**src/rtl/escalonador_pkg.sv**
```systemverilog
// Shared types for the pet activity scheduler: activity codes, attribute ceiling
// and the button request index, whose numeric order is also its priority order.
package escalonador_pkg;

    typedef enum logic [3:0] {
        OCIOSO     = 4'b0000,
        DORMINDO   = 4'b0001,
        COMENDO    = 4'b0010,
        DANDO_AULA = 4'b0100,
        MORTO      = 4'b1000
    } estado_t;

    localparam int ATRIB_MAX = 100;
    localparam int NUM_REQ   = 3;

    // Lower index wins: dormir > comer > aula.
    typedef enum logic [1:0] {
        REQ_DORMIR = 2'd0,
        REQ_COMER  = 2'd1,
        REQ_AULA   = 2'd2
    } req_t;

    function automatic estado_t req_para_estado(input req_t r);
        case (r)
            REQ_DORMIR: return DORMINDO;
            REQ_COMER:  return COMENDO;
            default:    return DANDO_AULA;
        endcase
    endfunction

    function automatic req_t estado_para_req(input estado_t e);
        case (e)
            DORMINDO: return REQ_DORMIR;
            COMENDO:  return REQ_COMER;
            default:  return REQ_AULA;
        endcase
    endfunction

endpackage

```
**src/rtl/detector_borda.sv**
```systemverilog
// Single-bit rising-edge detector: pulses while the input is high and was low
// at the previous clock edge.
module detector_borda (
    input  logic clk,
    input  logic rst_n,
    input  logic din,
    output logic borda
);

    logic prev;

    always_ff @(posedge clk or negedge rst_n) begin
        if (!rst_n) prev <= 1'b0;
        else        prev <= din;
    end

    assign borda = din & ~prev;

endmodule

```
**src/rtl/escalonador_atividades.sv**
```systemverilog
// Activity scheduler for the pet: arbitrates button requests, times each activity
// in prescaled ticks, applies cooldown and a one-entry pending slot, and latches MORTO.
// Optional forced sleep on low sono is enabled by defining ESCALONADOR_AUTO_DORMIR_EN.
module escalonador_atividades
    import escalonador_pkg::*;
#(
    parameter int TICK_DIV    = 256,
    parameter int DUR_MIN     = 4,
    parameter int DUR_MAX     = 16,
    parameter int COOLDOWN    = 2,
    parameter int LIMIAR_SONO = 20
) (
    input  logic       clk,
    input  logic       rst_n,
    input  logic       btn_dormir,
    input  logic       btn_comer,
    input  logic       btn_aula,
    input  logic [7:0] fome,
    input  logic [7:0] sono,
    input  logic [7:0] felicidade,
    input  logic       morreu,
    output logic [3:0] estado,
    output logic       ocupado,
    output logic       recusado
);

    localparam int PW = (TICK_DIV > 1) ? $clog2(TICK_DIV) : 1;
    localparam int DW = $clog2(DUR_MAX + 1);
    localparam int CW = (COOLDOWN > 0) ? $clog2(COOLDOWN + 1) : 1;

    localparam logic [PW-1:0] PRESC_FIM   = PW'(TICK_DIV - 1);
    localparam logic [DW-1:0] DUR_MIN_L   = DW'(DUR_MIN);
    localparam logic [DW-1:0] DUR_MAX_L   = DW'(DUR_MAX);
    localparam logic [CW-1:0] CD_INI      = CW'(COOLDOWN);
    localparam logic [7:0]    ATRIB_CHEIO = 8'(ATRIB_MAX);
    localparam logic [7:0]    LIMIAR_L    = 8'(LIMIAR_SONO);

`ifdef ESCALONADOR_AUTO_DORMIR_EN
    localparam bit AUTO_DORMIR = 1'b1;
`else
    localparam bit AUTO_DORMIR = 1'b0;
`endif

    logic [NUM_REQ-1:0] btn, borda;
    logic               best_vld, multi, tick, atrib_cheio, sono_baixo;
    req_t               best_idx;

    estado_t            estado_q, estado_nx;
    logic [DW-1:0]      dur_q, dur_nx, dur_inc;
    logic [CW-1:0]      cd_q, cd_nx;
    logic               pend_vld_q, pend_vld_nx;
    req_t               pend_q, pend_nx;
    logic               rec_q, rec_nx;
    logic [PW-1:0]      presc_q;

    logic               pedido, ativo_vld;
    req_t               ativo_idx;

    assign btn = {btn_aula, btn_comer, btn_dormir};

    genvar i;
    generate
        for (i = 0; i < NUM_REQ; i++) begin : g_borda
            detector_borda u_borda (
                .clk   (clk),
                .rst_n (rst_n),
                .din   (btn[i]),
                .borda (borda[i])
            );
        end
    endgenerate

    // Free-running prescaler; activities start at arbitrary phase within a tick.
    always_ff @(posedge clk or negedge rst_n) begin
        if (!rst_n) presc_q <= '0;
        else        presc_q <= tick ? '0 : presc_q + 1'b1;
    end

    assign tick = (presc_q == PRESC_FIM);

    always_comb begin
        best_idx = REQ_AULA;
        if (borda[REQ_DORMIR])     best_idx = REQ_DORMIR;
        else if (borda[REQ_COMER]) best_idx = REQ_COMER;
    end

    assign best_vld = |borda;
    assign multi    = (borda[0] & borda[1]) | (borda[0] & borda[2]) | (borda[1] & borda[2]);

    always_comb begin
        case (estado_q)
            DORMINDO:   atrib_cheio = (sono >= ATRIB_CHEIO);
            COMENDO:    atrib_cheio = (fome >= ATRIB_CHEIO);
            DANDO_AULA: atrib_cheio = (felicidade >= ATRIB_CHEIO);
            default:    atrib_cheio = 1'b0;
        endcase
    end

    assign sono_baixo = AUTO_DORMIR && (sono <= LIMIAR_L);
    assign dur_inc    = (dur_q == DUR_MAX_L) ? dur_q : dur_q + 1'b1;

    always_ff @(posedge clk or negedge rst_n) begin
        if (!rst_n) begin
            estado_q   <= OCIOSO;
            dur_q      <= '0;
            cd_q       <= '0;
            pend_vld_q <= 1'b0;
            pend_q     <= REQ_DORMIR;
            rec_q      <= 1'b0;
        end else begin
            estado_q   <= estado_nx;
            dur_q      <= dur_nx;
            cd_q       <= cd_nx;
            pend_vld_q <= pend_vld_nx;
            pend_q     <= pend_nx;
            rec_q      <= rec_nx;
        end
    end

    always_comb begin
        estado_nx   = estado_q;
        dur_nx      = dur_q;
        cd_nx       = cd_q;
        pend_vld_nx = pend_vld_q;
        pend_nx     = pend_q;
        rec_nx      = 1'b0;
        pedido      = 1'b0;
        ativo_vld   = 1'b0;
        ativo_idx   = REQ_DORMIR;

        if (morreu || estado_q == MORTO) begin
            estado_nx   = MORTO;
            dur_nx      = '0;
            cd_nx       = '0;
            pend_vld_nx = 1'b0;
        end else begin
            rec_nx = multi;
            if (estado_q == OCIOSO) begin
                if (tick && cd_q != '0) cd_nx = cd_q - 1'b1;
                if (cd_q != '0) begin
                    pedido = best_vld;
                end else if (sono_baixo) begin
                    estado_nx = DORMINDO;
                    dur_nx    = '0;
                    rec_nx    = best_vld;
                end else if (pend_vld_q) begin
                    // Slot empties as its activity starts, so a fresh edge may refill it.
                    estado_nx   = req_para_estado(pend_q);
                    dur_nx      = '0;
                    pend_vld_nx = 1'b0;
                    pedido      = best_vld;
                    ativo_vld   = 1'b1;
                    ativo_idx   = pend_q;
                end else if (best_vld) begin
                    estado_nx = req_para_estado(best_idx);
                    dur_nx    = '0;
                end
            end else begin
                pedido    = best_vld;
                ativo_vld = 1'b1;
                ativo_idx = estado_para_req(estado_q);
                if (tick) begin
                    dur_nx = dur_inc;
                    if (dur_inc == DUR_MAX_L || (dur_inc >= DUR_MIN_L && atrib_cheio)) begin
                        estado_nx = OCIOSO;
                        dur_nx    = '0;
                        cd_nx     = CD_INI;
                    end
                end
            end

            if (pedido) begin
                if (ativo_vld && best_idx == ativo_idx) begin
                    rec_nx = 1'b1;
                end else if (!pend_vld_nx || best_idx < pend_nx) begin
                    pend_vld_nx = 1'b1;
                    pend_nx     = best_idx;
                end else begin
                    rec_nx = 1'b1;
                end
            end
        end
    end

    always_comb begin
        case (estado_q)
            DORMINDO, COMENDO, DANDO_AULA: ocupado = 1'b1;
            OCIOSO:                        ocupado = (cd_q != '0);
            default:                       ocupado = 1'b0;
        endcase
    end

    assign estado   = estado_q;
    assign recusado = rec_q;

endmodule

```
**config.mk**
```make
export PLATFORM = ihp-sg13g2
export DESIGN_NAME = escalonador_atividades
export DESIGN_NICKNAME = d
export VERILOG_FILES = /design/src/rtl/escalonador_pkg.sv /design/src/rtl/detector_borda.sv /design/src/rtl/escalonador_atividades.sv
export SDC_FILE = /design/constraint.sdc
export NUM_CORES = 1
export LEC_CHECK = 0
export BUFFER_PORTS_ARGS = -buffer_cell sg13g2_buf_2
export CAP_MARGIN = 20
export CELL_PAD_IN_SITES_DETAIL_PLACEMENT = 0
export CELL_PAD_IN_SITES_GLOBAL_PLACEMENT = 1
export CORE_AREA = 22 22 100 103
export CTS_BUF_LIST = sg13g2_buf_8
export DETAILED_ROUTE_END_ITERATION = 10
export DIE_AREA = 0 0 122 125
export GPL_ROUTABILITY_DRIVEN = 0
export PLACE_DENSITY_LB_ADDON = 0.12
export SLEW_MARGIN = 25
export SYNTH_ARGS = -nofsm -noshare
export SYNTH_HDL_FRONTEND = slang
export SYNTH_HIERARCHICAL = 1
export SYNTH_SLANG_ARGS = --single-unit
export TNS_END_PERCENT = 10
```
**constraint.sdc**
```tcl
create_clock -name clk -period 3.1 [get_ports clk]
set_input_delay 0.465 -clock clk [delete_from_list [all_inputs] [get_ports clk]]
set_output_delay 0.465 -clock clk [all_outputs]
set_load 0.1 [all_outputs]
```
# Word level (Yosys, flattened, before mapping)
# Index checks and enable logic that the tools add are counted.
[word_totals]
reg_bits = 26
input_bits = 30
output_inout_bits = 6
wordCells = 114
[classes]
n_addsub = 3
n_lt_le_gt_ge = 5
eq_ne = 13
n_mux = 51
bitwise_logic = 13
n_reduce_logical = 19
[op_table]
columns = ["cell", "count"]
rows = [
  ["$mux 5", 8],
  ["$mux 4", 7],
  ["$ge 8x7->1 const B", 3],
  ["$mux 2", 11],
  ["$mux 1", 19],
  ["$pmux 3 s2", 2],
  ["$eq 5x5->1 const B", 2],
  ["$add 8x1->8 const B", 1],
  ["$eq 8x8->1 const B", 1],
  ["$mux 8", 1],
  ["$reduce_and 4->1", 2],
  ["$and 1x1->1", 6],
  ["$reduce_and 3->1", 2],
  ["$reduce_bool 3->1", 2],
  ["$reduce_or 3->1", 2],
  ["$add 5x1->5 const B", 1],
  ["$ge 5x3->1 const B", 1],
  ["$not 1->1", 5],
  ["$eq 2x1->1 const B", 2],
  ["$eq 4x1->1 const B", 1],
  ["$eq 4x2->1 const B", 1],
  ["$eq 4x3->1 const B", 1],
  ["$eq 4x4->1 const B", 1],
  ["$logic_not 2->1", 2],
  ["15 further kinds", 20],
]

# Depth between registers and ports, before layout
# Gate-level depths: netlist (run 1).
[logic_depth]
depth_word = 11
mapped_depth = 7
ltp_nobuf = 7

# Modules after synthesis
# The synthesis (run 1) kept the hierarchy.
[modules_own_cells]
columns = ["module", "instances", "cells_per_inst", "area_each_um2"]
rows = [
  ["escalonador_atividades", 1, 171, 2632.5],
  ["detector_borda", 3, 2, 61.7],
]

# Worst setup path before layout (run 1)
# No wires, ideal clock.
[synth_path]
path_kind = "flip-flop to output port"
startpoint = "register estado_q[1], in the netlist estado[1]"
endpoint = "output port ocupado"
arrival_time_ns = 1.382
required_time_ns = 2.635
slack_ns = 1.253
stages_incl_launch_ff = 4
path_buffers = 1
path_cell_list = "dfrbpq_1 -> buf_8 -> nor3_2 -> a21oi_1"
[synth_via]
elab_chain_cells = 3
[synth_rtl]
columns = ["item", "line_no", "source"]
rows = [
  ["from (decl)", "escalonador_atividades.sv:48", "estado_t estado_q, estado_nx;"],
  ["from (signal assigned)", "escalonador_atividades.sv:111", "estado_q <= estado_nx;"],
  ["$eq 4x1->1, or another cell as far along", "escalonador_atividades.sv:186", "case (estado_q)"],
  ["$reduce_or 3->1", "escalonador_atividades.sv:186", ""],
  ["$pmux 1 s2 *", "escalonador_atividades.sv:186", ""],
  ["to (decl)", "escalonador_atividades.sv:23", "output logic ocupado,"],
]
# Mark *: on every way between the ends. The rest lies on a longest branch, timed or not.

# Worst setup path after layout (run 1)
# Ends and elaborated chain as after synthesis.

==> results of run 1 <==
[metrics by stage]
step           setup WS [ps]  total power, W
5_1_grt                 1420        0.000709
3_3_place_gp            1360        0.000484
2_1_floorplan           1250        0.000468
3_5_place_dp            1370        0.000485
4_1_cts                 1510        0.000694
6_report                1530        0.000687
[routing by layer]
| metal | wire length (um) | track usage, % | vias up | part of all wire [%] |
|---|---|---|---|---|
| Metal5 | 0 | 0 | - | 0 |
| Metal4 | 135 | 0 | 0 | 2.5 |
| Metal3 | 2290 | 7.94 | 33 | 42 |
| Metal2 | 3020 | 12.9 | 606 | 55 |
| Metal1 | - | - | 732 | - |
[area by class of cell]
class / instances / area (sq um) / area share (%)
sequential: 26 / 1270 / 39.5
clock inverter: 2 / 10.9 / 0.338
inverter: 10 / 54.4 / 1.69
timing repair buffer: 36 / 314 / 9.74
clock buffer: 5 / 118 / 3.66
multi-input combinational: 138 / 1450 / 45.0
[cells in the mapped netlist]
master    number  area (sq um)
buf_1          2          14.5
mux2_2         3          59.9
nand2b_1       6          54.4
o21ai_1       14           127
and4_1         3          43.5
and2_1         4          36.3
nor3_1         4          36.3
a21oi_1       13           118
nand4_1        1          10.9
a221oi_1       4          58.1
nor3_2         3          49.0
nor2_1        11          79.8
or2_2          2          21.8
nand3_1        8          72.6
or2_1          2          18.1
nand3b_1       2          25.4
dfrbpq_1      26          1270
a21o_1         5          63.5
or3_1          3          38.1
mux2_1         2          36.3
a22oi_1        5          54.2
nand2_1       16           116
buf_8          1          23.6
xor2_1         2          29.0
xnor2_1        5          72.6
nor4_1         9          98.0
nor2b_2        3          38.1
a21oi_2        1          14.5
nor2_2         2          21.8
inv_1         10          54.4
nor4_2         1          21.8
nor2b_1        4          36.3
[flip-flops by register name, indices dropped and copies added, names as in the netlist]
signal                flops
cd_q                      2
dur_q                     5
estado                    4
g_borda.u_borda/prev      3
pend_q                    2
pend_vld_q                1
presc_q                   8
recusado                  1
[worst paths after layout]
kind | endpoint | start | depth (start not counted)
max | ocupado | estado[1] | 4
min | presc_q[7] | presc_q[7] | 1
max reg2reg | pend_q[1] | estado[1] | 7
min reg2reg | presc_q[7] | presc_q[7] | 1
max in group asynchronous | pend_q[1] | rst_n | 3
min in group asynchronous | dur_q[4] | rst_n | 1
[power groups by stage]
stage | clock [W] | sequential [W] | combinational [W]
final | 0.000205 | 0.000452 | 0.0000295
after global routing | 0.000224 | 0.000452 | 0.0000326
after CTS | 0.000212 | 0.000452 | 0.0000295
after detailed placement | 0 | 0.000456 | 0.0000295
after global placement | 0 | 0.000456 | 0.0000285
after floorplan | 0 | 0.000456 | 0.0000118
[cell families (layout without fill, tap and decap cells)]
group,Yosys count,in the layout,synth area share [%]
simple gates,84,84,29.0
compound gates,42,42,15.4
flops,26,26,45.2
buf+inv,13,53,3.28
xor+xnor,7,7,3.61
mux,5,5,3.41
==> impl_metrics.csv, run 1 <==
group,metric,value,unit
timing,setup_viol_count_final,0,
floorplanning,die_h,125,um
pwr,peakVddDrop,1.74,mV
synth,synth-seq-cells,26,
routing,viasPerCell,6.32,
worst_setup_path,r2r_slack,1560,ps
timing,worst_pin_slew,347,ps
clocking,h-tree-depth,2,
timing,min_period,1570,ps
routing,wl_per_cell,25.1,um
worst_setup_path,cp.arrival,1100,ps
run,cap_violations,0,
routing,drtIter0Drc,93,
worst_setup_path,start_kind,"flop",
pwr,power_leakage,198,nW
routing,via_count,1371,
worst_setup_path,critPathKind,"flop to output pin",
floorplanning,core.rowCount,21,
global_route,grt_pass1_wl,8550,um
timing,finalHoldViolations,0,
clocking,clk_pin_slew,30,ps
timing,drv_slew,0,
routing,drc,0,
clocking,cts_max_path_buffers,2,
routing,drt_wl_total,5440,um
clocking,clock_latency,150,ps
clocking,cts_buffers,5,
layout,post-route-util,52.2,%
placed_design,placedCellCount,210,
layout,final_common_cell,"buf_2",
layout,antennaDiodeCount,0,
synth,synth_area,2820,sq um
clocking,post_cts_resized,0,
floorplanning,die_area,15300,sq um
worst_setup_path,critPathTopFamily,"buffers and inverters",
timing,slew_headroom,86.2,%
global_route,antenna_found_initial,0,
routing,antenna_left,0,
synth,synth_cell_types,32,
pwr,comb_power_share,4.3,%
placed_design,placed_cell_area,3090,sq um
worst_setup_path,cp-end-kind,"output pin",
synth,ys_warn_count,6,
layout,mostFrequentLayoutCells,"29 x buf_2, 26 x dfrbpq_1, 16 x nand2_1",
layout,nNetsFinal,247,
global_route,overflow,0,
placed_design,dpl.hpwl,4330,um
min_path,hold_class,"flop to flop",
synth,syn_inst,177,
layout,num-fill-cells,364,
clocking,cts_setup_buffers,0,
clocking,cts.sinks,26,
worst_setup_path,crit_chain,"buf_1, nor3_2, a21oi_1, buf_2",
pwr,seqPwrFrac,65.8,%
floorplanning,start_util,45.6,%
floorplanning,taps,0,
floorplanning,coreArea,6170,sq um
clocking,cts_tree,"done",
floorplanning,die_w,122,um
pwr,p_per_area,213,nW/um^2
layout,final_cells,217,
global_route,grt_pass1_vias,1373,
pwr,p_sw,0.000101,W
timing,setup_tns,0,ps
clocking,holdBufCountCts,0,
worst_setup_path,critical_path.slowest_cell,"nor3_2",
run_status,status,"finished, final reports clean",
global_route,grt_max_degree,9,
timing,drv_fanout,0,
pwr,swShare,14.7,%
timing,fmaxAchievable,638,MHz
placed_design,io_buffers,29,
worst_setup_path,critPathBufInv,2,
floorplanning,pin_count,36,
synth,synth-seq-area-share,45.2,%
worst_setup_path,cp_max_fo,7,
pwr,p_clk_share,29.9,%
routing,dr.pass1.iters,4,
pwr,p_int,0.000586,W
global_route,grt_usage,5.08,%
timing,finClkSkew,4.13,ps
synth,syn_avg_cell_area,15.9,sq um
timing,rsz0062_at_grt,"false",
timing,post-route-period-util,50.5,%
worst_setup_path,worstPathRequired,2630,ps
worst_setup_path,crit_path_max_incr_delay,230,ps
layout,area_growth_syn_to_layout,14.4,%
timing,whs,284,ps
layout,drive_gt1_share,22.6,%
layout,fin_area,3220,sq um
synth,synth_nets,207,
clocking,cts_root_buf,"buf_8",
Note: power is estimated with default switching activity, not from simulation.
==> inputs of run 2 (changes only) <==
CORE_AREA = 22 22 107 110   (was 22 22 100 103)
DIE_AREA = 0 0 129 132   (was 0 0 122 125)
clock period = 1.4 ns   (was 3.1 ns; I/O delays follow)
==> run 2 against run 1 <==
Against the previous run:
- first-iteration DRC count down 33%
- worst hold slack got worse by 120 ps
- register-to-register slack got worse by 1500 ps
- die area rose by 12%
- critical path depth grew 3
- sequential power increased by 120%
- largest power group unchanged
- highest routed layer unchanged
==> impl_metrics.csv, run 2 (synthesis results as in run 1) <==
group,metric,value,unit
run_status,status,"finished, final reports clean",
layout,largest_register,"presc_q",
timing,min_period,1290,ps
layout,mostFrequentLayoutCells,"30 x buf_2, 26 x dfrbpq_1, 17 x buf_1",
clocking,cts_tree,"done",
placed_design,io_buffers,29,
worst_setup_path,r2r-start,"pend_vld_q",
routing,via_count,1367,
timing,finClkSkew,1.22,ps
timing,drv_slew,0,
layout,fin_area,3320,sq um
timing,setup_tns,0,ps
routing,drt_wl_total,5380,um
worst_setup_path,start_kind,"flop",
clocking,cts.sinks,26,
routing,drtIter0Drc,62,
run,cap_violations,0,
layout,area_growth_syn_to_layout,18.0,%
routing,metal2_length,3060,um
pwr,power_leakage,260,nW
floorplanning,pin_count,36,
timing,setup_slack,108,ps
worst_setup_path,worstPathRequired,1430,ps
pwr,peakVddDrop,3.60,mV
clocking,clk_pin_slew,30,ps
routing,antenna_left,0,
global_route,grt_pass1_wl,8580,um
worst_setup_path,reg2reg_to,"pend_q[1]",
clocking,clock_latency,140,ps
routing,metal4_wirelength,49,um
layout,regArea,1270,sq um
floorplanning,taps,0,
timing,slew_headroom,90.2,%
min_path,hold_class,"primary input to flop",
layout,nNetsFinal,258,
timing,finalHoldViolations,0,
worst_setup_path,cp_max_fo,6,
worst_setup_path,r2r_slack,110,ps
timing,drv_fanout,0,
floorplanning,die_area,17000,sq um
worst_setup_path,cp.arrival,1320,ps
clocking,h-tree-depth,2,
placed_design,dp_worst_setup_slack,40.8,ps
worst_setup_path,critical_path.slowest_cell,"nor4_1",
floorplanning,core.rowCount,23,
floorplanning,die_h,132,um
global_route,grt_usage,4.44,%
global_route,overflow,0,
layout,final_common_cell,"buf_2",
routing,wl_metal3,2270,um
timing,fmaxAchievable,774,MHz
clocking,cts_buffers,5,
layout,largest_register_ffs,8,
floorplanning,die_w,129,um
worst_setup_path,reg2regPathDepth,7,
pwr,power,0.00151,W
floorplanning,coreArea,7340,sq um
routing,dr.pass1.iters,4,
placed_design,placed_cell_area,3170,sq um
floorplanning,start_util,38.4,%
global_route,grt_max_degree,9,
layout,multi_input_area,1470,sq um
timing,worst_pin_slew,246,ps
timing,setup_viol_count_final,0,
worst_setup_path,crit_chain,"inv_1, nor4_1, or2_2, a221oi_1, buf_2, nor3_2, mux2_2",
worst_setup_path,critPathKind,"flop to flop",
clocking,cts_root_buf,"buf_8",
worst_setup_path,cp-end-kind,"flop",
routing,drc,0,
global_route,grt_pass1_vias,1415,
routing,viasPerCell,6.00,
clocking,holdBufCountCts,0,
placed_design,dpl.hpwl,4450,um
layout,antennaDiodeCount,0,
layout,post-route-util,45.3,%
worst_setup_path,endpoint,"pend_q[1]",
pwr,p_per_area,455,nW/um^2
routing,wl_per_cell,23.6,um
clocking,cts_max_path_buffers,2,
worst_setup_path,crit_path_max_incr_delay,240,ps
layout,num-fill-cells,476,
layout,drive_gt1_share,23.2,%
global_route,antenna_found_initial,0,
timing,post-route-period-util,92.3,%
timing,rsz0062_at_grt,"true",
worst_setup_path,worstSetupStartpoint,"pend_vld_q",
[run 2: worst min-delay path by stage]
stage,startpoint,to,slack [ps],cells after the start
4_1_cts,btn_comer,g_borda[1].u_borda/prev,150,1
6_report,btn_comer,g_borda[1].u_borda/prev,160,1
2_1_floorplan,btn_dormir,g_borda[0].u_borda/prev,240,0
3_5_place_dp,presc_q[7],presc_q[7],270,1
3_3_place_gp,presc_q[3],presc_q[3],270,1
5_1_grt,btn_aula,g_borda[2].u_borda/prev,150,1
[run 2: area by class of cell]
| type | instances | area share, % |
|---|---|---|
| Timing Repair Buffer | 47 | 11.9 |
| Clock inverter | 2 | 0.328 |
| Multi-Input combinational cell | 138 | 44.3 |
| Sequential cell | 26 | 38.3 |
| Inverter | 10 | 1.64 |
| Clock buffer | 5 | 3.55 |
[run 2: worst max-delay path: cells and delay by family, from the launching register on]
family	cells	cell delay (ps)
buf+inv	2	170
simple gates	3	510
mux	1	200
flops	1	230
compound gates	1	70
[run 2: power breakdown]
group	switching, W	internal (W)
Clock	0.000174	0.000268
Combinational	0.0000346	0.0000350
Sequential	0.00000374	0.000997
[run 2: routing by layer]
layer | GRT usage [%] | vias up | part of all wire, %
Metal1 | - | 763 | -
Metal2 | 11.5 | 592 | 57
Metal3 | 6.74 | 12 | 42
Metal4 | 0 | 0 | 0.91
Metal5 | 0 | - | 0
[run 2: through the flow]
| step | hold slack (ps) | instances |
|---|---|---|
| floorplan | 242 | 177 |
| global placement | 269 | 220 |
| detailed placement | 273 | 220 |
| CTS | 154 | 227 |
| global route | 153 | 228 |
| finish | 161 | 228 |
[run 2: repair_timing]
action                     4_1_cts  5_1_grt
setup endpoints to repair        0        6
gates resized for setup          0        2
setup buffers                    0        1
==> inputs of run 3 (changes only) <==
CORE_AREA = 22 22 100 103   (was 22 22 107 110)
DIE_AREA = 0 0 122 125   (was 0 0 129 132)
clock period = 1.56 ns   (was 1.4 ns; I/O delays follow)
==> run 3 against run 2 <==
Against the previous run:
- wire length up 1.3%
- sequential cell count unchanged
- critical path depth fell by 1
- critical path type unchanged
- largest cell class unchanged
- utilization grew 7.8 points
- first-iteration DRC count down 9.7%
==> impl_metrics.csv, run 3 (synthesis results as in run 1) <==
group,metric,value,unit
global_route,grt_pass1_wl,8620,um
pwr,seqPwrFrac,65.9,%
global_route,grt_max_degree,9,
pwr,peakVddDrop,2.44,mV
timing,min_period,1450,ps
layout,final_common_cell,"buf_2",
worst_setup_path,cp_max_fo,8,
worst_setup_path,reg2regPathDepth,6,
run_status,status,"finished, final reports clean",
layout,nNetsFinal,253,
pwr,p_per_area,417,nW/um^2
layout,mostFrequentLayoutCells,"30 x buf_2, 26 x dfrbpq_1, 16 x nand2_1",
clocking,cts.sinks,26,
floorplanning,start_util,45.6,%
clocking,cts_root_buf,"buf_8",
worst_setup_path,endpoint,"pend_q[0]",
worst_setup_path,r2r-start,"cd_q[0]",
timing,drv_slew,0,
global_route,grt_usage,5.10,%
routing,drt_wl_total,5450,um
layout,multi_input_area,1460,sq um
clocking,holdBufCountCts,0,
routing,dr.pass1.iters,4,
routing,drtIter0Drc,56,
timing,slew_headroom,85.0,%
clocking,cts_tree,"done",
placed_design,dpl.hpwl,4370,um
pwr,p_clk_share,29.7,%
worst_setup_path,worstPathRequired,1590,ps
worst_setup_path,r2r_slack,110,ps
floorplanning,die_area,15300,sq um
worst_setup_path,cpMostUsedCell,"a221oi_1",
floorplanning,pin_count,36,
layout,drive_gt1_share,22.9,%
clocking,cts_buffers,5,
placed_design,io_buffers,29,
timing,post-route-period-util,92.9,%
global_route,overflow,0,
pwr,swShare,14.6,%
min_path,hold_class,"primary input to flop",
clocking,cts_setup_buffers,0,
timing,finClkSkew,0.607,ps
worst_setup_path,start_kind,"flop",
routing,drc,0,
worst_setup_path,crit_path_max_incr_delay,360,ps
global_route,antenna_found_initial,0,
placed_design,dp_worst_setup_slack,51.0,ps
worst_setup_path,critPathKind,"flop to flop",
worst_setup_path,crit_chain,"nor2_1, a21o_1, a221oi_1, a221oi_1, nor3_2, mux2_2",
floorplanning,core.rowCount,21,
timing,fmaxAchievable,690,MHz
pwr,p_sw,0.000199,W
floorplanning,die_h,125,um
timing,setup_slack,110,ps
layout,largest_register_ffs,8,
floorplanning,taps,0,
worst_setup_path,worstSetupStartpoint,"cd_q[0]",
layout,regArea,1270,sq um
pwr,power_leakage,194,nW
min_path,worstHoldStart,"btn_dormir",
pwr,p_int,0.00116,W
global_route,grt_pass1_vias,1385,
run,cap_violations,0,
timing,rsz0062_at_grt,"false",
routing,antenna_left,0,
layout,antennaDiodeCount,0,
clocking,cts_max_path_buffers,2,
clocking,clock_latency,140,ps
routing,viasPerCell,6.19,
clocking,h-tree-depth,2,
routing,wl_per_cell,24.4,um
layout,num-fill-cells,368,
worst_setup_path,cp-end-kind,"flop",
floorplanning,die_w,122,um
layout,largest_register,"presc_q",
timing,drv_fanout,0,
worst_setup_path,critical_path.slowest_cell,"a221oi_1",
worst_setup_path,reg2reg_to,"pend_q[0]",
timing,finalHoldViolations,0,
timing,worst_pin_slew,377,ps
pwr,comb_power_share,4.4,%
worst_setup_path,cp.arrival,1480,ps
timing,setup_tns,0,ps
layout,area_growth_syn_to_layout,16.2,%
timing,setup_viol_count_final,0,
routing,via_count,1380,
clocking,post_cts_resized,0,
clocking,clk_pin_slew,30,ps
floorplanning,coreArea,6170,sq um
run 3: cell count changes in the layout (fill, tap and decap cells not counted), sizes merged:
cell / before / now
buf: 52 / 47
run 3: worst max-delay path: cells and delay by family (launching register included):
kind / cells / cell delay [ps]
AOI/OAI and AO/OA: 3 / 610
DFF: 1 / 230
muxes: 1 / 160
and+or+nand+nor: 2 / 330
run 3: routing by layer:
metal   part of all wire [%]  wire (um)  vias up  track usage (%)
Metal1                     -          -      752                -
Metal2                    58       3180      604             13.7
Metal3                    40       2180       24             7.38
Metal4                   1.6         88        0                0
Metal5                     0          0        -                0
run 3: through the flow:
| stage | std cells | instance area (sq um) | utilization (%) | hold WS [ps] | total power [W] |
|---|---|---|---|---|---|
| floorplan | 177 | 2820 | - | 259 | 0.000929 |
| global placement | 216 | 3140 | 50.9 | 269 | 0.000964 |
| detailed placement | 216 | 3140 | 50.9 | 274 | 0.000966 |
| CTS | 223 | 3270 | 53.0 | 175 | 0.00137 |
| global route | 223 | 3270 | 53.0 | 172 | 0.00140 |
| finish | 223 | 3270 | 53.0 | 181 | 0.00136 |
run 3: area by class of cell:
class	instances	area share, %
Clock buffer	5	3.60
Timing Repair Buffer	42	11.0
Inverter	10	1.66
Sequential cell	26	38.9
Clock inverter	2	0.333
Multi-Input combinational cell	138	44.5
run 3: worst min path at each step:
stage	cells past startpoint	to	slack, ps
finish	1	g_borda[0].u_borda/prev	180
global route	1	g_borda[2].u_borda/prev	170
CTS	1	g_borda[0].u_borda/prev	170
detailed placement	1	presc_q[7]	270
global placement	1	presc_q[7]	270
floorplan	1	presc_q[3]	260
run 3: power by group through the flow:
stage	logic, W	registers (W)	clock network (W)
after floorplan	0.0000235	0.000906	0
after global placement	0.0000577	0.000906	0
after detailed placement	0.0000603	0.000906	0
after CTS	0.0000605	0.000898	0.000416
after global routing	0.0000668	0.000898	0.000439
final	0.0000604	0.000898	0.000405
